Note: the PDK is modified. The flow below ran on IHP SG13G2 with a modified .lib file, in which the cells' delays, pin capacitances and power were randomly rescaled. The results are therefore not those of the original IHP SG13G2. The other PDK files (.lef, .gds, wire RC) are unchanged.

**config.mk**
```make
export PLATFORM = ihp-sg13g2
export DESIGN_NAME = alu_result_stage
export DESIGN_NICKNAME = d
export VERILOG_FILES = /design/src/rtl/alu_pkg.sv /design/src/rtl/alu_payload_reg.sv /design/src/rtl/alu_result_stage.sv
export SDC_FILE = /design/constraint.sdc
export NUM_CORES = 1
export LEC_CHECK = 0
export BUFFER_PORTS_ARGS = -buffer_cell sg13g2_buf_2
export CAP_MARGIN = 25
export CORE_MARGIN = 24
export CORE_UTILIZATION = 56
export CTS_BUF_LIST = sg13g2_buf_8 sg13g2_buf_16
export DETAILED_ROUTE_END_ITERATION = 7
export HOLD_SLACK_MARGIN = 0.1
export LIB_FILES = /design/modified/sg13g2_stdcell_typ_1p20V_25C.lib
export PLACE_DENSITY = 0.87
export SYNTH_ARGS = -nofsm -noshare
export SYNTH_HDL_FRONTEND = slang
export SYNTH_HIERARCHICAL = 1
export SYNTH_SLANG_ARGS = --single-unit
```
**constraint.sdc**
```tcl
create_clock -name clk -period 1.5 [get_ports clk]
set_input_delay 0.075 -clock clk [delete_from_list [all_inputs] [get_ports clk]]
set_output_delay 0.075 -clock clk [all_outputs]
set_load 0.01 [all_outputs]
```
**src/rtl/alu_pkg.sv**
```systemverilog
// Shared definitions for the ALU result path.
// Contents:
//   FLAG_* : bit positions inside the 4-bit {overflow,cout,negative,zero} flag vector
//   FLAGS_W: width of the flag vector
//   occ_state_e: occupancy encoding of the result stage skid buffer
package alu_pkg;

  localparam int FLAGS_W   = 4;
  localparam int FLAG_OVF  = 3;
  localparam int FLAG_COUT = 2;
  localparam int FLAG_NEG  = 1;
  localparam int FLAG_ZERO = 0;

  typedef enum logic [1:0] {
    EMPTY = 2'd0,
    ONE   = 2'd1,
    TWO   = 2'd2
  } occ_state_e;

endpackage

```
**src/rtl/alu_payload_reg.sv**
```systemverilog
// Enable register with synchronous active-high reset.
// Holds one payload beat ({sum, flags}) of the result stage.
// Ports:
//   clk : rising-edge clock
//   rst : synchronous active-high reset, clears q to zero
//   en  : load d into q this edge
//   d   : next payload
//   q   : stored payload
module alu_payload_reg #(
  parameter int W = 12
) (
  input  logic         clk,
  input  logic         rst,
  input  logic         en,
  input  logic [W-1:0] d,
  output logic [W-1:0] q
);

  // NOTE: payload storage is reset even though its value is don't-care while
  // out_valid=0, because the visible head must read zero straight out of reset.
  // NOTE: sequential state uses non-blocking assignments so every flop samples
  // pre-edge values regardless of process ordering.
  always_ff @(posedge clk) begin
    if (rst) begin
      q <= '0;
    end else if (en) begin
      q <= d;
    end
  end

endmodule

```
**src/rtl/alu_result_stage.sv**
```systemverilog
// Registered output stage behind the signed adder/subtractor.
// Captures {sum, flags} as one beat and presents it downstream over
// valid/ready through a 2-entry skid buffer (head + skid register), so the
// stage sustains one beat per cycle while in_ready never depends
// combinationally on out_ready.
// Ports:
//   clk, rst            : clock, synchronous active-high reset
//   in_valid/in_ready   : upstream handshake (in_ready registered)
//   in_s, in_flags      : adder sum and {overflow,cout,negative,zero}
//   out_valid/out_ready : downstream handshake
//   out_s, out_flags    : head beat, flags passed through bit-exact
//   sticky_clr          : clears sticky_ovf (an accepted overflow beat wins)
//   sticky_ovf          : set by any accepted beat carrying overflow
//   res_count           : wrapping count of beats delivered downstream
module alu_result_stage
  import alu_pkg::*;
#(
  parameter int WIDTH = 8,
  parameter int CNT_W = 16
) (
  input  logic               clk,
  input  logic               rst,
  input  logic               in_valid,
  output logic               in_ready,
  input  logic [WIDTH-1:0]   in_s,
  input  logic [FLAGS_W-1:0] in_flags,
  output logic               out_valid,
  input  logic               out_ready,
  output logic [WIDTH-1:0]   out_s,
  output logic [FLAGS_W-1:0] out_flags,
  input  logic               sticky_clr,
  output logic               sticky_ovf,
  output logic [CNT_W-1:0]   res_count
);

  localparam int PW = WIDTH + FLAGS_W;

  occ_state_e      state, state_nxt;
  logic            accept, deliver;
  logic            head_en, skid_en, head_from_skid;
  logic [PW-1:0]   in_beat, head_d, head_q, skid_q;
  logic            in_ready_q;
  logic            sticky_q;
  logic [CNT_W-1:0] count_q;

  assign in_beat = {in_s, in_flags};
  assign accept  = in_valid & in_ready_q;
  assign deliver = out_valid & out_ready;

  // NOTE: every signal assigned in this block gets a default first, so no
  // path leaves a value unassigned and no latch is inferred.
  always_comb begin
    state_nxt      = state;
    head_en        = 1'b0;
    skid_en        = 1'b0;
    head_from_skid = 1'b0;
    unique case (state)
      EMPTY: begin
        if (accept) begin
          state_nxt = ONE;
          head_en   = 1'b1;
        end
      end
      ONE: begin
        if (accept && !deliver) begin
          // Head is stalled; park the new beat behind it.
          state_nxt = TWO;
          skid_en   = 1'b1;
        end else if (!accept && deliver) begin
          state_nxt = EMPTY;
        end else if (accept && deliver) begin
          head_en = 1'b1;
        end
      end
      TWO: begin
        // in_ready is low here, so only a delivery can change occupancy.
        if (deliver) begin
          state_nxt      = ONE;
          head_en        = 1'b1;
          head_from_skid = 1'b1;
        end
      end
      default: state_nxt = EMPTY;
    endcase
  end

  assign head_d = head_from_skid ? skid_q : in_beat;

  alu_payload_reg #(.W(PW)) u_head (
    .clk (clk),
    .rst (rst),
    .en  (head_en),
    .d   (head_d),
    .q   (head_q)
  );

  alu_payload_reg #(.W(PW)) u_skid (
    .clk (clk),
    .rst (rst),
    .en  (skid_en),
    .d   (in_beat),
    .q   (skid_q)
  );

  always_ff @(posedge clk) begin
    if (rst) begin
      state      <= EMPTY;
      in_ready_q <= 1'b1;
    end else begin
      state      <= state_nxt;
      // Registered copy of "not full" so upstream sees no path from out_ready.
      in_ready_q <= (state_nxt != TWO);
    end
  end

  always_ff @(posedge clk) begin
    if (rst) begin
      sticky_q <= 1'b0;
    end else if (accept && in_flags[FLAG_OVF]) begin
      sticky_q <= 1'b1;
    end else if (sticky_clr) begin
      sticky_q <= 1'b0;
    end
  end

  always_ff @(posedge clk) begin
    if (rst) begin
      count_q <= '0;
    end else if (deliver) begin
      count_q <= count_q + CNT_W'(1);
    end
  end

  assign in_ready   = in_ready_q;
  assign out_valid  = (state != EMPTY);
  assign out_s      = head_q[PW-1:FLAGS_W];
  assign out_flags  = head_q[FLAGS_W-1:0];
  assign sticky_ovf = sticky_q;
  assign res_count  = count_q;

endmodule

```
**ihp-sg13g2_excerpts/config.mk**
```make
# Excerpt of ihp-sg13g2/config.mk
# A value set with ?= is a default, which the design's own settings replace.
export DONT_USE_CELLS += \
sg13g2_lgcp_1 \
sg13g2_sighold \
sg13g2_slgcp_1 \
sg13g2_dfrbp_2
export IO_PLACER_V ?= Metal2
export IO_PLACER_H ?= Metal3
export CORE_MARGIN ?= 17.5
export PLACE_DENSITY ?= 0.65
export MIN_ROUTING_LAYER    ?= Metal2
export MAX_ROUTING_LAYER    ?= Metal5
```
**ihp-sg13g2_excerpts/tech.lef**
```lef
# Excerpt of ihp-sg13g2/lef/sg13g2_tech.lef
LAYER Metal1
  TYPE ROUTING ;
  DIRECTION HORIZONTAL ;
  PITCH 0.42 ;
  WIDTH 0.16 ;
END Metal1
LAYER Metal2
  TYPE ROUTING ;
  DIRECTION VERTICAL ;
  PITCH 0.48 ;
  WIDTH 0.20 ;
END Metal2
LAYER Metal3
  TYPE ROUTING ;
  DIRECTION HORIZONTAL ;
  PITCH 0.42 ;
  WIDTH 0.20 ;
END Metal3
LAYER Metal4
  TYPE ROUTING ;
  DIRECTION VERTICAL ;
  PITCH 0.48 ;
  WIDTH 0.20 ;
END Metal4
LAYER Metal5
  TYPE ROUTING ;
  DIRECTION HORIZONTAL ;
  PITCH 0.42 ;
  WIDTH 0.20 ;
END Metal5
# Excerpt of ihp-sg13g2/lef/sg13g2_stdcell.lef
SITE CoreSite
  CLASS CORE ;
  SIZE 0.48 BY 3.78 ;
END CoreSite
```
**ihp-sg13g2_excerpts/setRC.tcl**
```tcl
# Excerpt of ihp-sg13g2/setRC.tcl
# kohm/um and pF/um, for estimates until the routed wires are extracted.
set_layer_rc -layer Metal2 -resistance 2.53519E-03 -capacitance 1.69121E-04
set_layer_rc -layer Metal3 -resistance 1.54329E-03 -capacitance 1.82832E-04
set_layer_rc -layer Metal4 -resistance 6.31424E-04 -capacitance 1.66454E-04
set_layer_rc -layer Metal5 -resistance 6.84051E-04 -capacitance 8.57431E-05
set_wire_rc -signal -resistance 2.07259E-03 -capacitance 1.73072E-04
set_wire_rc -clock -resistance 2.48603E-03 -capacitance 1.44812E-04
```
**ihp-sg13g2_excerpts/modified/cells.lib**
```liberty
/* modified .lib: these are not the original PDK's values */
/* An excerpt, not the whole library; the values are the modified ones that the flow read. Cells:
   for some kinds of gate, the type with the most instances after synthesis (run 1). It also covers
   part of the worst setup path after layout (run 1). Delay tables are given for some arcs of that
   path, cut to the rows and columns near its slews and loads. The other tables are samples, cut to
   their first index points. Other cells, attributes and tables are omitted. */
/* /design/modified/sg13g2_stdcell_typ_1p20V_25C.lib (modified) */
library (sg13g2_stdcell_typ_1p20V_25C) {
  delay_model : table_lookup;
  capacitive_load_unit (1,pf);
  leakage_power_unit : "1pW";
  time_unit : "1ns";
  voltage_unit : "1V";
  input_threshold_pct_fall : 50;
  input_threshold_pct_rise : 50;
  nom_voltage : 1.2;
  output_threshold_pct_fall : 50;
  output_threshold_pct_rise : 50;
  slew_lower_threshold_pct_fall : 20;
  slew_lower_threshold_pct_rise : 20;
  slew_upper_threshold_pct_fall : 80;
  slew_upper_threshold_pct_rise : 80;
  power_lut_template (POWER_7x7ds1) {
    variable_1 : input_transition_time;
    variable_2 : total_output_net_capacitance;
  }
  lu_table_template (TIMING_DELAY_7x7ds1) {
    variable_1 : input_net_transition;
    variable_2 : total_output_net_capacitance;
  }
  power_lut_template (passive_POWER_7x1ds1) {
    variable_1 : input_transition_time;
  }
  cell (sg13g2_a21oi_1) {
    area : 9.072;
    cell_leakage_power : 112.187;
    pin (Y) {
      direction : "output";
      function : "!((A1*A2)+B1)";
      max_capacitance : 0.3;
      timing () {
        related_pin : "A1";
        timing_sense : negative_unate;
        timing_type : combinational;
        cell_rise (TIMING_DELAY_7x7ds1) {
          index_1 ("0.0186, 0.0966");
          index_2 ("0.001, 0.0234");
          values ( \
            "0.0469102, 0.178703", \
            "0.0726478, 0.211162" \
          );
        }
      }
    }
    pin (A1) {
      direction : "input";
      capacitance : 0.00274267;
    }
    pin (A2) {
      direction : "input";
      capacitance : 0.00277504;
    }
    pin (B1) {
      direction : "input";
      capacitance : 0.00261924;
    }
  }
  cell (sg13g2_and3_1) {
    area : 12.7008;
    cell_leakage_power : 73.331;
    pin (X) {
      direction : "output";
      function : "(A*B*C)";
      max_capacitance : 0.3;
    }
    pin (A) {
      direction : "input";
      capacitance : 0.00240893;
    }
    pin (B) {
      direction : "input";
      capacitance : 0.00238869;
    }
    pin (C) {
      direction : "input";
      capacitance : 0.00239636;
    }
  }
  cell (sg13g2_and4_1) {
    area : 14.5152;
    pin (X) {
      direction : "output";
      function : "(A*B*C*D)";
      max_capacitance : 0.3;
      timing () {
        related_pin : "D";
        timing_sense : positive_unate;
        timing_type : combinational;
        cell_rise (TIMING_DELAY_7x7ds1) {
          index_1 ("0.0966, 0.174");
          index_2 ("0.001, 0.0234");
          values ( \
            "0.172648, 0.258373", \
            "0.193791, 0.280595" \
          );
        }
      }
    }
    pin (A) {
      direction : "input";
      capacitance : 0.00225128;
    }
    pin (B) {
      direction : "input";
      capacitance : 0.002371;
    }
    pin (C) {
      direction : "input";
      capacitance : 0.00236663;
    }
    pin (D) {
      direction : "input";
      capacitance : 0.00237419;
    }
  }
  cell (sg13g2_buf_1) {
    area : 7.2576;
    cell_leakage_power : 78.3251;
    pin (X) {
      direction : "output";
      function : "A";
      max_capacitance : 0.3;
      timing () {
        related_pin : "A";
        timing_sense : positive_unate;
        timing_type : combinational;
        cell_fall (TIMING_DELAY_7x7ds1) {
          index_1 ("0.0186, 0.0966");
          index_2 ("0.0234, 0.039, 0.0648");
          values ( \
            "0.101418, 0.134208, 0.188158", \
            "0.133608, 0.16646, 0.220453" \
          );
        }
      }
    }
    pin (A) {
      direction : "input";
      capacitance : 0.00174281;
    }
  }
  cell (sg13g2_dfrbpq_1) {
    area : 48.9888;
    cell_leakage_power : 250.153;
    pin (Q) {
      direction : "output";
      function : "IQ";
      max_capacitance : 0.3;
      timing () {
        related_pin : "CLK";
        timing_sense : non_unate;
        timing_type : rising_edge;
        cell_rise (TIMING_DELAY_7x7ds1) {
          index_1 ("0.0186, 0.0966, 0.174");
          index_2 ("0.001, 0.0234");
          values ( \
            "0.168817, 0.23928", \
            "0.209394, 0.280478", \
            "0.237116, 0.30807" \
          );
        }
      }
    }
    pin (CLK) {
      direction : "input";
      capacitance : 0.00274198;
      internal_power () {
        rise_power (passive_POWER_7x1ds1) {
          index_1 ("0.0186, 0.0966, 0.174");
          values ( \
            "0.00839557, 0.00810198, 0.00812204" \
          );
        }
      }
    }
    pin (D) {
      direction : "input";
      capacitance : 0.00140542;
    }
    pin (RESET_B) {
      direction : "input";
      capacitance : 0.00503579;
    }
    ff (IQ,IQN) {
      clear : "RESET_B'";
      clocked_on : "CLK";
      next_state : "D";
    }
  }
  cell (sg13g2_inv_1) {
    area : 5.4432;
    cell_leakage_power : 39.692;
    pin (Y) {
      direction : "output";
      function : "!(A)";
      max_capacitance : 0.3;
      timing () {
        related_pin : "A";
        timing_sense : negative_unate;
        timing_type : combinational;
        cell_rise (TIMING_DELAY_7x7ds1) {
          index_1 ("0.0186, 0.0966");
          index_2 ("0.001, 0.0234, 0.039");
          values ( \
            "0.0143953, 0.0594278, 0.0896959", \
            "0.0278834, 0.0891653, 0.120639" \
          );
        }
      }
    }
    pin (A) {
      direction : "input";
      capacitance : 0.00235131;
    }
  }
  cell (sg13g2_mux2_1) {
    area : 18.144;
    cell_leakage_power : 152.73;
    pin (X) {
      direction : "output";
      function : "(!S*A0)+(S*A1)";
      max_capacitance : 0.3;
      timing () {
        related_pin : "A0";
        timing_sense : positive_unate;
        timing_type : combinational;
        cell_rise (TIMING_DELAY_7x7ds1) {
          index_1 ("0.0186, 0.0966");
          index_2 ("0.001, 0.0234");
          values ( \
            "0.06221, 0.117818", \
            "0.0901744, 0.146045" \
          );
        }
      }
      internal_power () {
        related_pin : "S";
        rise_power (POWER_7x7ds1) {
          index_1 ("0.0186, 0.0966");
          index_2 ("0.001, 0.0234");
          values ( \
            "0.0056276, 0.00586357", \
            "0.00557097, 0.00579497" \
          );
        }
      }
    }
    pin (A0) {
      direction : "input";
      capacitance : 0.00289177;
    }
    pin (A1) {
      direction : "input";
      capacitance : 0.00299999;
    }
    pin (S) {
      direction : "input";
      capacitance : 0.00525232;
    }
  }
  cell (sg13g2_nand2_1) {
    area : 7.2576;
    cell_leakage_power : 37.373;
    pin (Y) {
      direction : "output";
      function : "!(A*B)";
      max_capacitance : 0.3;
      timing () {
        related_pin : "A";
        timing_sense : negative_unate;
        timing_type : combinational;
        cell_fall (TIMING_DELAY_7x7ds1) {
          index_1 ("0.0966, 0.174");
          index_2 ("0.001, 0.0234, 0.039");
          values ( \
            "0.0370518, 0.115919, 0.161124", \
            "0.0460409, 0.140839, 0.189133" \
          );
        }
      }
      internal_power () {
        related_pin : "B";
        rise_power (POWER_7x7ds1) {
          index_1 ("0.0186, 0.0966");
          index_2 ("0.001, 0.0234, 0.039");
          values ( \
            "0.00136189, 0.00146489, 0.00144766", \
            "0.00125538, 0.00136985, 0.00137348" \
          );
        }
      }
    }
    pin (A) {
      direction : "input";
      capacitance : 0.00317452;
    }
    pin (B) {
      direction : "input";
      capacitance : 0.00327593;
    }
  }
  cell (sg13g2_nor2_1) {
    area : 7.2576;
    cell_leakage_power : 77.1189;
    pin (Y) {
      direction : "output";
      function : "!(A+B)";
      max_capacitance : 0.3;
    }
    pin (A) {
      direction : "input";
      capacitance : 0.00279743;
    }
    pin (B) {
      direction : "input";
      capacitance : 0.00268554;
    }
  }
  cell (sg13g2_nor2b_1) {
    area : 9.072;
    pin (Y) {
      direction : "output";
      function : "!(A+!B_N)";
      max_capacitance : 0.3;
      timing () {
        related_pin : "A";
        timing_sense : negative_unate;
        timing_type : combinational;
        cell_rise (TIMING_DELAY_7x7ds1) {
          index_1 ("0.0186, 0.0966, 0.174");
          index_2 ("0.001, 0.0234");
          values ( \
            "0.0413267, 0.196663", \
            "0.0681573, 0.237931", \
            "0.0826211, 0.277058" \
          );
        }
      }
    }
    pin (A) {
      direction : "input";
      capacitance : 0.0026896;
    }
    pin (B_N) {
      direction : "input";
      capacitance : 0.00208466;
    }
  }
  cell (sg13g2_o21ai_1) {
    area : 9.072;
    cell_leakage_power : 82.316;
    pin (Y) {
      direction : "output";
      function : "!((A1+A2)*B1)";
      max_capacitance : 0.3;
      timing () {
        related_pin : "A1";
        timing_sense : negative_unate;
        timing_type : combinational;
        cell_rise (TIMING_DELAY_7x7ds1) {
          index_1 ("0.0186, 0.0966, 0.174");
          index_2 ("0.001, 0.0234, 0.039");
          values ( \
            "0.0461206, 0.154303, 0.228379", \
            "0.0657903, 0.176662, 0.250934", \
            "0.07858, 0.195798, 0.270341" \
          );
        }
      }
    }
    pin (A1) {
      direction : "input";
      capacitance : 0.00286582;
    }
    pin (A2) {
      direction : "input";
      capacitance : 0.00283951;
    }
    pin (B1) {
      direction : "input";
      capacitance : 0.00272819;
    }
  }
  cell (sg13g2_or3_1) {
    area : 12.7008;
    cell_leakage_power : 68.2769;
    pin (X) {
      direction : "output";
      function : "(A+B+C)";
      max_capacitance : 0.3;
      timing () {
        related_pin : "A";
        timing_sense : positive_unate;
        timing_type : combinational;
        cell_rise (TIMING_DELAY_7x7ds1) {
          index_1 ("0.0186, 0.0966");
          index_2 ("0.001, 0.0234, 0.039");
          values ( \
            "0.0781132, 0.159958, 0.212847", \
            "0.127585, 0.209907, 0.262748" \
          );
        }
      }
    }
    pin (A) {
      direction : "input";
      capacitance : 0.00272394;
    }
    pin (B) {
      direction : "input";
      capacitance : 0.00265401;
    }
    pin (C) {
      direction : "input";
      capacitance : 0.00252323;
    }
  }
  cell (sg13g2_tiehi) {
    area : 7.2576;
    cell_leakage_power : 35.4203;
    pin (L_HI) {
      direction : "output";
      function : "1";
    }
  }
  cell (sg13g2_xnor2_1) {
    area : 14.5152;
    cell_leakage_power : 136.337;
    pin (Y) {
      direction : "output";
      function : "!(A^B)";
      max_capacitance : 0.3;
      timing () {
        related_pin : "A";
        timing_sense : non_unate;
        timing_type : combinational;
        cell_rise (TIMING_DELAY_7x7ds1) {
          index_1 ("0.0186, 0.0966");
          index_2 ("0.001, 0.0234");
          values ( \
            "0.0429729, 0.147268", \
            "0.0647309, 0.172681" \
          );
        }
      }
    }
    pin (A) {
      direction : "input";
      capacitance : 0.00618397;
    }
    pin (B) {
      direction : "input";
      capacitance : 0.00559714;
    }
  }
}
```
Results with the modified .lib:
* Cells and area after synthesis (run 1), for the excerpt's cell types
Instances and area:
- dfrbpq_1 | number 44, total area 2155.5 um^2
- nand2_1 | number 29, total area 210.5 um^2
- a21oi_1 | number 20, total area 181.4 um^2
- mux2_1 | number 18, total area 326.6 um^2
- nor2_1 | number 12, total area 87.1 um^2
- o21ai_1 | number 8, total area 72.6 um^2
- inv_1 | number 8, total area 43.5 um^2
- nor2b_1 | number 6, total area 54.4 um^2
- buf_1 | number 5, total area 36.3 um^2
- xnor2_1 | number 3, total area 43.5 um^2
- tiehi | number 3, total area 21.8 um^2
- and3_1 | number 2, total area 25.4 um^2
- or3_1 | number 2, total area 25.4 um^2
- and4_1 | number 1, total area 14.5 um^2
- types not in the excerpt (16) | number 80, total area 1063.2 um^2
- total | number 241, total area 4361.8 um^2

* Slew, load and delay along the final worst setup path (run 1)
With extracted wires. A load is pins plus wire; the timer also models wire resistance, so a delay can differ from the table's value at that load.
Start of the path: path type input -> register, input arrival 0.0750 ns
Arc by arc:
- dlygate4sd3_1 | pins A->X, transitions fall->fall, input wire delay 0.0000 ns, input slew 0.0000 ns, load capacitance 0.0024 pF, cell delay 0.3325 ns, output arrival 0.4075 ns
- buf_2 | pins A->X, transitions fall->fall, input wire delay 0.0000 ns, input slew 0.0333 ns, load capacitance 0.0150 pF, cell delay 0.0815 ns, output arrival 0.4890 ns
- buf_1 | pins A->X, transitions fall->fall, input wire delay 0.0001 ns, input slew 0.0332 ns, load capacitance 0.0283 pF, cell delay 0.1175 ns, output arrival 0.6067 ns
- nor2b_1 | pins A->Y, transitions fall->rise, input wire delay 0.0004 ns, input slew 0.0879 ns, load capacitance 0.0092 pF, cell delay 0.1265 ns, output arrival 0.7336 ns
- and4_1 | pins D->X, transitions rise->rise, input wire delay 0.0001 ns, input slew 0.1172 ns, load capacitance 0.0112 pF, cell delay 0.2172 ns, output arrival 0.9509 ns
- buf_1 | pins A->X, transitions rise->rise, input wire delay 0.0002 ns, input slew 0.0704 ns, load capacitance 0.0308 pF, cell delay 0.1488 ns, output arrival 1.0999 ns
- nand2_1 | pins A->Y, transitions rise->fall, input wire delay 0.0003 ns, input slew 0.1234 ns, load capacitance 0.0092 pF, cell delay 0.0710 ns, output arrival 1.1712 ns
- a21oi_1 | pins A1->Y, transitions fall->rise, input wire delay 0.0001 ns, input slew 0.0549 ns, load capacitance 0.0054 pF, cell delay 0.0855 ns, output arrival 1.2568 ns
End of the path: arrival 1.2569 ns, data required time 1.5085 ns, setup slack 0.2516 ns

Results with the modified .lib:
==> results of run 1 <==
[what timing repair did]
action,CTS,global route
hold endpoints to repair,11,0
hold buffers,12,0
resized for setup,0,0
[synth_stat cells]
master            n  area (um^2)
sg13g2_buf_4      1         14.5
sg13g2_nor4_1     2         21.8
sg13g2_inv_1      8         43.5
sg13g2_mux2_1    18          327
sg13g2_nand3b_1   4         50.8
sg13g2_dfrbpq_1  44         2160
sg13g2_nand4_1    6         65.3
sg13g2_nand3_1    8         72.6
sg13g2_buf_8      3         70.8
sg13g2_or2_1      1         9.07
sg13g2_buf_16     4          181
sg13g2_nor4_2     1         21.8
sg13g2_nor2b_1    6         54.4
sg13g2_buf_2      2         18.1
sg13g2_o21ai_1    8         72.6
sg13g2_xnor2_1    3         43.5
sg13g2_and3_1     2         25.4
sg13g2_a21o_1     2         25.4
sg13g2_nor3_1     3         27.2
sg13g2_nand2_1   29          210
sg13g2_buf_1      5         36.3
sg13g2_nor2_1    12         87.1
sg13g2_tiehi      3         21.8
sg13g2_a21oi_2   16          232
sg13g2_and4_1     1         14.5
sg13g2_a21oi_1   20          181
sg13g2_and2_1     1         9.07
sg13g2_or3_1      2         25.4
sg13g2_or4_2      1         16.3
sg13g2_nand2b_1  25          227
[kinds of logic after synthesis]
group,count (synthesis),synth area share
DFF,44,0.494
buffers and inverters,23,0.0836
other,3,0.00499
muxes,18,0.0749
and+or+nand+nor,104,0.215
xor gates and xnor gates,3,0.00998
AOI/OAI and AO/OA,46,0.117
[metal layers]
metal	wire length [um]	vias to the layer above	GRT usage
Metal1	-	1037	-
Metal2	4590	862	0.168
Metal3	3370	47	0.0926
Metal4	224	0	0.00101
Metal5	0	-	0
[worst max-delay path, delay by kind of cell]
kind,cells,cell delay (ps)
buffers and inverters,4,680
AND/OR/NAND/NOR,3,420
AO/OA/AOI/OAI,1,90
[power groups by stage]
stage / sequential, mW / clock [mW] / combinational (mW)
finish: 1.26 / 0.699 / 0.195
global route: 1.26 / 0.758 / 0.217
CTS: 1.26 / 0.717 / 0.193
detailed placement: 1.27 / 0 / 0.174
global placement: 1.27 / 0 / 0.168
floorplan: 1.27 / 0 / 0.137
[area by class of cell]
class | count | area [um^2]
clock buffer | 9 | 212
clock inverter | 4 | 21.8
fill | 347 | 1990
inverter | 8 | 43.5
multi-input combinational | 171 | 1820
sequential | 44 | 2160
tie | 44 | 319
timing repair buffer | 76 | 746
[state kept, by name (all words and copies together) (netlist names)]
name / count
u_skid/q: 12
u_head/q: 12
res_count: 16
sticky_ovf: 1
state: 2
in_ready: 1
[through the flow]
step / instances / hold WS, ps / util / cell area, um^2
detailed placement: 331 / 228 / 0.669 / 4890
floorplan: 282 / 130 / - / 4660
finish: 356 / 110 / 0.728 / 5320
global placement: 331 / 226 / 0.669 / 4890
global route: 356 / 108 / 0.728 / 5320
CTS: 356 / 102 / 0.728 / 5320
[worst min path at each step]
stage	end	slack [ps]	cells past startpoint
4_1_cts	sticky_ovf$_SDFFE_PP0P_	100	3
3_5_place_dp	state[1]$_SDFF_PP0_	230	2
6_report	sticky_ovf$_SDFFE_PP0P_	110	3
3_3_place_gp	state[1]$_SDFF_PP0_	230	2
2_1_floorplan	u_head/q[11]$_SDFFE_PP0P_	130	1
5_1_grt	u_skid/q[8]$_SDFFE_PP0P_	110	3
==> run summary, run 1 <==
The flow ran to the end, and the final reports show no timing, DRC or antenna violations. 0 antenna diodes ended up in the layout. The analysis attributes to cell leakage a power of 95.7 nW. Maximum achievable frequency: 801 MHz. Walking the worst path, the cells encountered are dlygate4sd3_1, buf_2, buf_1, nor2b_1, and4_1, buf_1, nand2_1, a21oi_1. The post-route minimum period came out at 1250 ps.

The category of the worst setup path capture point was a flip-flop. The run gives 0 as the number of tap cells added at floorplan. For the worst setup path, the data arrival time is 1260 ps. IR analysis of the VDD net gives a maximum drop of 5.06 mV. Dividing the detail-routed via count by the number of cells gives 5.47. The initialized floorplan defines 22 standard-cell rows. The worst hold path begins at sticky_clr.

For this run, the slowest stage of the critical path takes 330 ps. Mean area per synthesized cell: 18.1 um^2. The synthesis-to-layout area growth works out to 21.9%.

Power comes to 2.15 mW. The tools report the end of the worst register-to-register path as res_count[9]$_SDFFE_PP0P_. The vertical extent of the die came out at 136 um.

In the routed design, unresolved DRC markers number 0. From left edge to right edge, the die measures 136 um. The first global-routing pass estimated 12,700 um of wire. Internal power comes to 1.75 mW. The tool flagged a number of max-cap violations equal to 0. The number of setup buffers added after CTS is 0.

The tools report the sequential share of the synthesized area as 0.494. The HPWL reported at the end of detailed placement came out at 6140 um. For this design, the slowest cell found on the critical path is sg13g2_dlygate4sd3_1. Synthesis instantiated 30 different standard cells from the library.

The tools report the global-route usage over all layers as 0.0632. Type of the worst setup path: in -> reg. The worst register-to-register path begins at res_count[2]$_SDFFE_PP0P_.

The tools report the count of synthesis-stage warnings from yosys as 5. Power density of the placed cells: 405 nW/um^2. TritonCTS built the clock tree.

Following the worst setup path forward leads to its endpoint at u_skid/q[0]$_SDFFE_PP0P_. The count of pins over their slew limit was 0; the setup slack of the worst register-to-register path was 300 ps. The synthesized netlist occupies a cell area of 4360 um^2. The aggregate routed wire length was 8180 um; the depth of the worst register-to-register path was 5.

The share of the clock period used by the worst path is 0.832, and the maximum number of pins on one net before global-route repair is 9. Switching share of power: 0.187. In this run the worst hold path is classified as in -> reg. The share of layout cells above drive strength 1 is 0.208. Setup repair after global routing left no endpoint under its margin. The region available for standard cell placement spans 7300 um^2. The clock network power share is 0.324, and the clock-pin slew on the worst setup and hold paths is 30 ps. The run gives 0.585 as the register share of total power. CTS saw 44 sinks. The logs give 172 for the number of DRC violations after detailed-routing iteration 0 and 0 for the leftover overflow at the end of global routing. The count of input and output buffers works out to 47. The relative slew slack was 0.865. For the worst-skew pair, the clock arrives at the later sink with an insertion delay of 150 ps.

The start point of the critical path is out_ready. Routability-driven placement finished with a final weighted congestion of 0.481. For the number of max-fanout violations in the final report, the log shows 0. The tools report the synthesized netlist cell count as 241. The hold violation total from the final report is 0, and the number of antenna violations at the first check in global routing is 0. Setup violations remaining at the end of the flow were counted as 0.

The library cell used most frequently in the layout, excluding fill and tap cells, is sg13g2_buf_2. The top cell types in the final layout, fill and taps aside, are sg13g2_buf_2, sg13g2_dfrbpq_1, sg13g2_tiehi. No sink is reached through more buffers than the 2 on the longest clock path. The H-tree was split into 3 levels.

The effective utilization at floorplan is 0.597, and the number of detailed-route iterations in the first pass is 4. Clock tree synthesis selected as its root buffer the cell sg13g2_buf_8. For the number of global-route vias before repair, the log shows 2,043.

Dividing the detail-routed wire length by the instance count gives 23.0 um. STA classifies the critical path startpoint as a primary input. Setup slack closes at 252 ps.

The logs give 371 for the net count reported at finish and 9 for the number of buffers created by CTS. The detailed router placed 1,946 vias in this run. The die covers 18,600 um^2. The cell type with the highest occurrence count on the critical path is sg13g2_buf_1. Data on the critical path is required at its endpoint by 1510 ps. Summed over all nets, the switching power comes to 0.402 mW. Synthesis inferred 44 register bits. 48 I/O pins were placed. The tools report the minimum setup slack after placement as 332 ps. Setup total negative slack on the finished layout was measured at 0 ps.

The post-route clock skew is 2.33 ps. Along the worst path, the maximum fanout reaches 8. In this run the remaining antenna-violating nets after routing total 0.

The power share of the combinational group is 0.090. At the pin with the least slew margin, the transition time is 339 ps.
(Power assumes the default switching activity.)
==> run 2: changes to the inputs <==
--- a/config.mk
+++ b/config.mk
@@ -8,12 +8,12 @@
 export BUFFER_PORTS_ARGS = -buffer_cell sg13g2_buf_2
 export CAP_MARGIN = 25
 export CORE_MARGIN = 24
-export CORE_UTILIZATION = 56
+export CORE_UTILIZATION = 51
 export CTS_BUF_LIST = sg13g2_buf_8 sg13g2_buf_16
 export DETAILED_ROUTE_END_ITERATION = 7
 export HOLD_SLACK_MARGIN = 0.1
 export LIB_FILES = /design/modified/sg13g2_stdcell_typ_1p20V_25C.lib
-export PLACE_DENSITY = 0.87
+export PLACE_DENSITY = 0.83
 export SYNTH_ARGS = -nofsm -noshare
 export SYNTH_HDL_FRONTEND = slang
 export SYNTH_HIERARCHICAL = 1
==> constraint.sdc (replaced) <==
create_clock -name clk -period 1.1 [get_ports clk]
set_input_delay 0.055 -clock clk [delete_from_list [all_inputs] [get_ports clk]]
set_output_delay 0.055 -clock clk [all_outputs]
set_load 0.01 [all_outputs]
Results with the modified .lib:
==> run 2 against run 1 <==
Effect of this change: clock-buffer cell count stayed put; sequential share of layout area is 1.7 points lower; clock power is 42% higher; total power is 39% higher; via count is 3.5% higher; first-iteration DRC count is 28% lower; worst hold slack better by 4.1 ps; combinational power is 44% higher; critical path depth is 3 lower; non-clock buffer count is 19 higher; largest cell class unchanged.
==> run summary, run 2 (same netlist as run 1, synthesis figures left out) <==
The actual slew at the worst max-slew pin is 254 ps (was 339 ps), and the global-route wire length before repair is 13,100 um (was 12,700 um). The residual antenna-violating net count after detailed routing was 0 (unchanged). The number of DRC violations after detailed routing was 0 (unchanged); the number of DRC violations after detailed-routing iteration 0 was 124 (was 172). The power share of the combinational group came out at 0.094 (was 0.090).

The total vias in the final route was 2,015 (was 1,946). The post-route clock skew is 3.94 ps (was 2.33 ps). The clock-pin slew on the worst setup and hold paths works out to 30 ps (about the same). The startpoint type of the worst setup path is a flip-flop (was a primary input). The number of buffers created by CTS was 9 (unchanged); the count of input and output buffers was 47 (unchanged). The count of final setup violators is 0 (unchanged), and the switching share of power is 0.194 (was 0.187). The sink count of the clock tree is 44 (unchanged). The net switching power figure is 0.580 mW (was 0.402 mW). The top-level I/O count is 48 (unchanged). The power density of the placed cells was 538 nW/um^2 (was 405 nW/um^2); the routed length per instance was 22.7 um (was 23.0 um). The hold violation total from the final report is 0 (unchanged).

The run gives 0.899 (was 0.865) as the relative slew slack. Full die area: 19,700 um^2 (was 18,600 um^2). The number of cells on the worst hold path came out at 3 (unchanged). Most frequent cells in the layout: sg13g2_buf_2, sg13g2_tiehi, sg13g2_dfrbpq_1 (was sg13g2_buf_2, sg13g2_dfrbpq_1, sg13g2_tiehi). The hold path endpoint was res_count[1]$_SDFFE_PP0P_ (was sticky_ovf$_SDFFE_PP0P_). The logs give 9 (unchanged) for the maximum number of pins on one net before global-route repair and 50 ps (was 300 ps) for the setup slack of the worst register-to-register path. The tools report the final weighted congestion in routability-driven placement as 0.488 (was 0.481). The vertical extent of the die came out at 140 um (was 136 um). Synthesis-to-layout area growth: 27.5% (was 21.9%).

The effective utilization at floorplan is 0.544 (was 0.597), and the HPWL reported at the end of detailed placement is 6310 um (was 6140 um). The buffer type at the clock tree root is sg13g2_buf_8 (unchanged). The placeable core region came out at 8010 um^2 (was 7300 um^2). The width of the chip is 140 um (was 136 um), and the number of placement rows is 23 (was 22). The tools report the global-route usage over all layers as 0.0602 (was 0.0632). Internal power of the cells: 2.41 mW (was 1.75 mW). Minimum setup slack after placement: 8.95 ps (was 332 ps). The type of the worst setup path was reg -> reg (was in -> reg).

For the final instance area, the log shows 5560 um^2 (was 5320 um^2). The clock tree buffer depth came out at 2 (unchanged). The leakage power of the design was 117 nW (was 95.7 nW). The number of filler instances in the final layout is 380 (was 347), and the final critical-path setup slack is 45.0 ps (was 252 ps). The register share of total power was 0.574 (was 0.585). Critical path data arrival time: 1080 ps (was 1260 ps). The run finished with clean final reports. The worst min-delay path startpoint is out_ready (was sticky_clr). Net count reported at finish: 390 (was 371). For the maximum vdd drop, the log shows 4.37 mV (was 5.06 mV).

The tools report the category of the worst setup path capture point as a flip-flop (unchanged). The number of max-fanout violations in the final report was 0 (unchanged); the routed wire length on Metal3 was 3510 um (was 3370 um). The clock network power share is 0.332 (was 0.324), and the share of the clock period used by the worst path is 0.959.

The total placed instance area was 4980 um^2 (was 4890 um^2). The maximum achievable frequency came out at 948 MHz. The run gives 194 um (was 224 um) as the length of routed Metal4 wiring.

The maximum fanout along the worst path is 6 (was 8). The type of the tightest min-delay check is in -> reg (unchanged). The logs give 2160 um^2 (about the same) for the area occupied by registers and 2,047 (was 2,043) for the number of global-route vias before repair. The area taken by multi-input logic gates was 1850 um^2 (was 1820 um^2). TritonCTS built the clock tree.

The number of tap cells added at floorplan is 0 (unchanged). The number of violations of the max-capacitance limit was 0 (unchanged); the leftover overflow at the end of global routing was 0 (unchanged). The number of flip-flops under the largest register name is 16 (unchanged), and the post-route minimum period is 1050 ps. The count of antenna diodes in the layout came out at 0 (unchanged). The depth of the worst register-to-register path came out at 5 (unchanged). Setup repair after global routing could not meet its margin everywhere. The aggregate routed wire length is 8570 um (was 8180 um). For the number of detailed-route iterations in the first pass, the log shows 4 (unchanged). The depth of the CTS H-tree is 3 (unchanged), and the clock latency of the later-clocked register in the worst-skew pair is 150 ps (about the same). The tools report the number of antenna violations at the first check in global routing as 0 (unchanged). Required arrival time at the worst endpoint: 1120 ps (was 1510 ps).

Startpoint of the most critical register-to-register path: state[1]$_SDFF_PP0_ (was res_count[2]$_SDFFE_PP0P_). The share of layout cells above drive strength 1 came out at 0.235 (was 0.208). The Metal2 layer wirelength in the final routing came out at 4840 um (was 4590 um). The final total power was 2.99 mW (was 2.15 mW). The most common cell after layout, fill and taps aside was sg13g2_buf_2 (unchanged).

Count of pins over their slew limit: 0 (unchanged). End of the worst register-to-register path: res_count[14]$_SDFFE_PP0P_ (was res_count[9]$_SDFFE_PP0P_). Routed via count divided by cell count: 5.33 (was 5.47).
-- run 2: changes by cell type in the layout (fill, tap and decap cells not counted), sizes merged --
cell	previous run	this run
dlygate4sd3	12	16
inv	12	15
buf	73	88
-- run 2: layout make-up --
type | instances | share of cell area
timing repair buffer | 95 | 0.168
clock buffer | 9 | 0.0382
inverter | 8 | 0.00783
sequential | 44 | 0.389
tie | 44 | 0.0574
clock inverter | 7 | 0.00685
multi-input combinational | 171 | 0.333
-- run 2: per-stage QoR --
stage | hold slack [ps] | setup TNS, ps | utilization | cells
after floorplan | 110 | -23.7 | - | 282
after global placement | 225 | 0 | 0.621 | 342
after detailed placement | 229 | 0 | 0.621 | 342
after CTS | 105 | -8.29 | 0.685 | 374
after global routing | 127 | -36.4 | 0.694 | 378
final | 114 | 0 | 0.694 | 378
-- run 2: worst max-delay path by stage --
stage / slack, ps / startpoint / to
6_report: 50 / state[1]$_SDFF_PP0_ / res_count[14]$_SDFFE_PP0P_
4_1_cts: -8 / state[0]$_SDFF_PP0_ / res_count[11]$_SDFFE_PP0P_
5_1_grt: -20 / res_count[7]$_SDFFE_PP0P_ / res_count[14]$_SDFFE_PP0P_
3_5_place_dp: 9 / state[0]$_SDFF_PP0_ / res_count[10]$_SDFFE_PP0P_
2_1_floorplan: -20 / res_count[2]$_SDFFE_PP0P_ / res_count[8]$_SDFFE_PP0P_
3_3_place_gp: 40 / state[0]$_SDFF_PP0_ / res_count[11]$_SDFFE_PP0P_
-- run 2: layer usage --
layer   global-route usage  vias to the layer above  part of all wire
Metal1                   -                     1079                 -
Metal2               0.160                      896              0.56
Metal3              0.0891                       38              0.41
Metal4                   0                        2             0.023
Metal5                   0                        -            0.0030
-- run 2: repair_timing --
action,4_1_cts,5_1_grt
setup endpoints to repair,1,35
hold buffers,16,0
hold endpoints to repair,17,0
gates resized for setup,0,8
setup buffers,0,4
pin swaps,0,5
-- run 2: power groups by stage --
stage | sequential, mW | combinational (mW) | clock (mW)
after detailed placement | 1.73 | 0.239 | 0
after global placement | 1.73 | 0.234 | 0
after global routing | 1.72 | 0.312 | 1.08
final | 1.72 | 0.281 | 0.993
after floorplan | 1.74 | 0.187 | 0
after CTS | 1.72 | 0.274 | 1.02
-- run 2: worst max-delay path, cell delays in order (launching register included) --
cell	delay, ps
sg13g2_dfrbpq_2	220
sg13g2_o21ai_1	130
sg13g2_or4_2	320
sg13g2_buf_1	120
sg13g2_o21ai_1	80
sg13g2_a21oi_1	60
==> run 3: changes to the inputs <==
--- a/config.mk
+++ b/config.mk
@@ -7,14 +7,15 @@
 export LEC_CHECK = 0
 export BUFFER_PORTS_ARGS = -buffer_cell sg13g2_buf_2
 export CAP_MARGIN = 25
+export CELL_PAD_IN_SITES_DETAIL_PLACEMENT = 0
+export CELL_PAD_IN_SITES_GLOBAL_PLACEMENT = 1
 export CORE_MARGIN = 24
-export CORE_UTILIZATION = 51
+export CORE_UTILIZATION = 40
 export CTS_BUF_LIST = sg13g2_buf_8 sg13g2_buf_16
 export DETAILED_ROUTE_END_ITERATION = 7
 export HOLD_SLACK_MARGIN = 0.1
 export LIB_FILES = /design/modified/sg13g2_stdcell_typ_1p20V_25C.lib
-export PLACE_DENSITY = 0.83
+export PLACE_DENSITY = 0.82
 export SYNTH_ARGS = -nofsm -noshare
 export SYNTH_HDL_FRONTEND = slang
-export SYNTH_HIERARCHICAL = 1
 export SYNTH_SLANG_ARGS = --single-unit
Results with the modified .lib:
==> run 3 against run 2 <==
Effect of this change: cell area shrank 0.72%; wire length is 11% lower; clock skew down 2.4 ps; clock power fell by 2.8%; synthesized cell count down 4.1%; global-route usage shrank 1.1 points; first-iteration DRC count down 32%; worst setup slack got worse by 8.5 ps; sequential power is essentially flat; non-clock buffer count increased by 8; critical path depth stayed put; sequential cell count did not move; critical path type unchanged; largest cell class unchanged.
==> run summary, run 3 <==
The largest incremental delay on the critical path is 250 ps (was 320 ps). Leading cell type by number of instances after synthesis: sg13g2_dfrbpq_1 (unchanged). Final-layout worst hold slack: 133 ps (was 114 ps). Startpoint of the most critical register-to-register path: res_count[1]$_SDFFE_PP0P_ (was state[1]$_SDFF_PP0_).

For the unique cell type count in the Yosys netlist, the log shows 28 (was 30). The routed via count divided by cell count works out to 4.88 (was 5.33). The master of the slowest instance on the critical path was sg13g2_or4_1 (was sg13g2_or4_2).

The tools report the total vias in the final route as 1,834 (was 2,015). The full die area came out at 22,300 um^2 (was 19,700 um^2). The count of pins over their slew limit was 0 (unchanged). The maximum vdd drop was 6.00 mV (was 4.37 mV). Setup repair after global routing could not meet its margin everywhere.

The Metal2 layer wirelength in the final routing is 4420 um (was 4840 um), and the area taken by multi-input logic gates is 1780 um^2 (was 1850 um^2). The actual slew at the worst max-slew pin is 168 ps (was 254 ps), and the number of filler instances in the final layout is 578 (was 380). The run gives 0.555 (was 0.694) as the post-layout utilization of the core.

The logs give 0.0496 (was 0.0602) for the global-route usage over all layers and -9.95 ps (was 8.95 ps) for the minimum setup slack after placement. Fraction of synthesized cell area taken by the top area cell type: 0.523 (was 0.494). The count of final setup violators came out at 0 (unchanged). Type of the worst setup path: reg -> reg (unchanged). For the number of tap cells added at floorplan, the log shows 0 (unchanged). The share of the clock period used by the worst path came out at 0.967 (was 0.959).

The run gives 150 ps (about the same) as the clock latency of the later-clocked register in the worst-skew pair. The area occupied by registers was 2160 um^2 (about the same). Buffer type at the clock tree root: sg13g2_buf_8 (unchanged). The tools report the leftover overflow at the end of global routing as 0 (unchanged).

The vertical extent of the die works out to 149 um (was 140 um). The number of detailed-route iterations in the first pass was 4 (unchanged); the maximum achievable frequency was 940 MHz (was 948 MHz). Net switching power figure: 0.546 mW (was 0.580 mW).

For the number of violations of the max-capacitance limit, the log shows 0 (unchanged). The maximum number of pins on one net before global-route repair came out at 9 (unchanged). The number of buffers created by CTS came out at 9 (unchanged).

The critical path data arrival time is 1090 ps (was 1080 ps), and the residual antenna-violating net count after detailed routing is 0 (unchanged). The global-route wire length before repair was 12,200 um (was 13,100 um); the internal power of the cells was 2.43 mW (was 2.41 mW). The tools report the routed wire length on Metal3 as 3170 um (was 3510 um). Worst min-delay path startpoint: out_ready (unchanged). The routed length per instance came out at 20.3 um (was 22.7 um).

Aggregate routed wire length: 7650 um (was 8570 um). The switching share of power was 0.183 (was 0.194); the mean area per synthesized cell was 17.8 um^2 (was 18.1 um^2). For the final critical-path setup slack, the log shows 36.5 ps (was 45.0 ps). Dominant cells by area after synthesis: sg13g2_dfrbpq_1, sg13g2_mux2_1, sg13g2_nor2b_1 (was sg13g2_dfrbpq_1, sg13g2_mux2_1, sg13g2_a21oi_2). The logs give 44 (unchanged) for the sink count of the clock tree and 0.577 (was 0.574) for the register share of total power. The top-level I/O count was 48 (unchanged); the power density of the placed cells was 540 nW/um^2 (was 538 nW/um^2). The number of synthesized register bits was 44 (unchanged). TritonCTS built the clock tree. Number of DRC violations after detailed-routing iteration 0: 84 (was 124). Most frequent cells in the layout: sg13g2_buf_2, sg13g2_dfrbpq_1, sg13g2_tiehi (was sg13g2_buf_2, sg13g2_tiehi, sg13g2_dfrbpq_1).

The relative slew slack was 0.933 (was 0.899); the required arrival time at the worst endpoint was 1120 ps (about the same). For the count of synthesis-stage warnings from yosys, the log shows 1 (was 5). The commonest register cell after synthesis is sg13g2_dfrbpq_1 (unchanged).

The most common cell after layout, fill and taps aside was sg13g2_buf_2 (unchanged). The number of global-route vias before repair was 2,003 (was 2,047); the power share of the combinational group was 0.099 (was 0.094). Clock network power share: 0.324 (was 0.332). The cell family contributing the most delay on the critical path is simple AND/OR/NAND/NOR gates (unchanged).

Critical-path cell list: nand3_1, or4_1, buf_4, nor4_2, mux2_1 (was o21ai_1, or4_2, buf_1, o21ai_1, a21oi_1). The type of the tightest min-delay check is in -> reg (unchanged). The total placed instance area was 5030 um^2 (was 4980 um^2). The start point of the critical path is res_count[1]$_SDFFE_PP0P_ (was state[1]$_SDFF_PP0_). The synthesis-to-layout area growth is 34.0% (was 27.5%). The maximum fanout along the worst path works out to 7 (was 6). The flow ran to the end, and the final reports show no timing, DRC or antenna violations. The number of antenna violations at the first check in global routing is 0 (unchanged).

The startpoint type of the worst setup path was a flip-flop (unchanged). The largest area contributor in the netlist was sg13g2_dfrbpq_1 (unchanged). The synthesized cell area came out at 4120 um^2 (was 4360 um^2).

For the final total power, the log shows 2.98 mW (was 2.99 mW). The effective utilization at floorplan is 0.414 (was 0.544). For the length of routed Metal4 wiring, the log shows 64 um (was 194 um). The width of the chip works out to 149 um (was 140 um). The sequential share of the synthesized area came out at 0.523 (was 0.494). The synthesized netlist cell count was 231 (was 241); the number of flip-flops under the largest register name was 16 (unchanged). The depth of the CTS H-tree is 3 (unchanged), and the net count reported at finish is 391 (was 390). The hold violation total from the final report was 0 (unchanged); the count of antenna diodes in the layout was 0 (unchanged).

The category of the worst setup path capture point is a flip-flop (unchanged). The clock-pin slew on the worst setup and hold paths is 30 ps (about the same). Count of input and output buffers: 47 (unchanged). The clock tree buffer depth was 2 (unchanged); the number of placement rows was 26 (was 23). The final weighted congestion in routability-driven placement is 0.478 (was 0.488). Ranking of synthesized cells by instance count: sg13g2_dfrbpq_1, sg13g2_mux2_1, sg13g2_nand2_1 (was sg13g2_dfrbpq_1, sg13g2_nand2_1, sg13g2_nand2b_1). Post-route minimum period: 1060 ps (was 1050 ps). The leakage power of the design was 187 nW (was 117 nW); the share of layout cells above drive strength 1 was 0.178 (was 0.235). The HPWL reported at the end of detailed placement was 5950 um (was 6310 um); the buffers plus inverters on the worst setup path was 1 (unchanged). The post-route clock skew was 1.52 ps (was 3.94 ps). The number of max-fanout violations in the final report was 0 (unchanged).

The logs give 0 (unchanged) for the number of DRC violations after detailed routing and 9950 um^2 (was 8010 um^2) for the placeable core region. The run gives 5520 um^2 (was 5560 um^2) as the final instance area.
## run 3: tightest hold or removal path: cells and delay by family
kind,cells,cell delay (ps)
and+or+nand+nor,2,80
xor gates and xnor gates,1,60
buffers and inverters,1,60
## run 3: cells by family (layout without fill, tap and decap cells)
group                  count (synthesis)  in the layout  share of synthesized area
AND/OR/NAND/NOR                      100            100                      0.215
flip-flops                            44             44                      0.523
multiplexers                          31             31                      0.137
AO/OA/AOI/OAI                         25             25                     0.0559
buffers and inverters                 23            125                     0.0427
XOR/XNOR                               7              7                     0.0247
other                                  1             44                    0.00176
## run 3: final cells by class
class,instances,area share
Clock buffer,9,0.0384
Clock inverter,4,0.00394
Inverter,9,0.00887
Multi-Input combinational cell,163,0.323
Sequential cell,44,0.390
Tie cell,44,0.0578
Timing Repair Buffer,103,0.177
## run 3: repair_timing
action | in CTS | in global routing
hold buffers | 14 | 0
gates resized for setup | 0 | 5
endpoints found under the hold margin | 13 | 0
cloned | 0 | 0
setup endpoints to repair | 6 | 21
pin swaps | 1 | 0
setup buffers | 2 | 0
## run 3: routing by layer
layer   share of wire  global-route usage  up-vias
Metal1              -                   -     1042
Metal2           0.58               0.130      785
Metal3           0.41              0.0749        7
Metal4         0.0084                   0        0
Metal5              0                   0        -
## run 3: power groups by stage
| stage | Clock (mW) | Combinational, mW | Sequential, mW |
|---|---|---|---|
| finish | 0.965 | 0.295 | 1.72 |
| floorplan | 0 | 0.156 | 1.74 |
| CTS | 0.996 | 0.295 | 1.72 |
| global route | 1.06 | 0.329 | 1.72 |
| detailed placement | 0 | 0.266 | 1.73 |
| global placement | 0 | 0.265 | 1.73 |
## run 3: through the flow
step | setup TNS [ps] | instances
finish | 0 | 376
global route | -52.8 | 376
CTS | 0 | 376
detailed placement | -23.4 | 347
global placement | 0 | 347
floorplan | 0 | 274
## run 3: worst paths after layout
path / to / slack (ps) / depth (start not counted)
worst max-delay path: res_count[15]$_SDFFE_PP0P_ / 40 / 5
worst min register to register: u_skid.q[4]$_SDFFE_PP0P_ / 300 / 2
worst min-delay path: res_count[2]$_SDFFE_PP0P_ / 130 / 4
worst max register to register: res_count[15]$_SDFFE_PP0P_ / 40 / 5
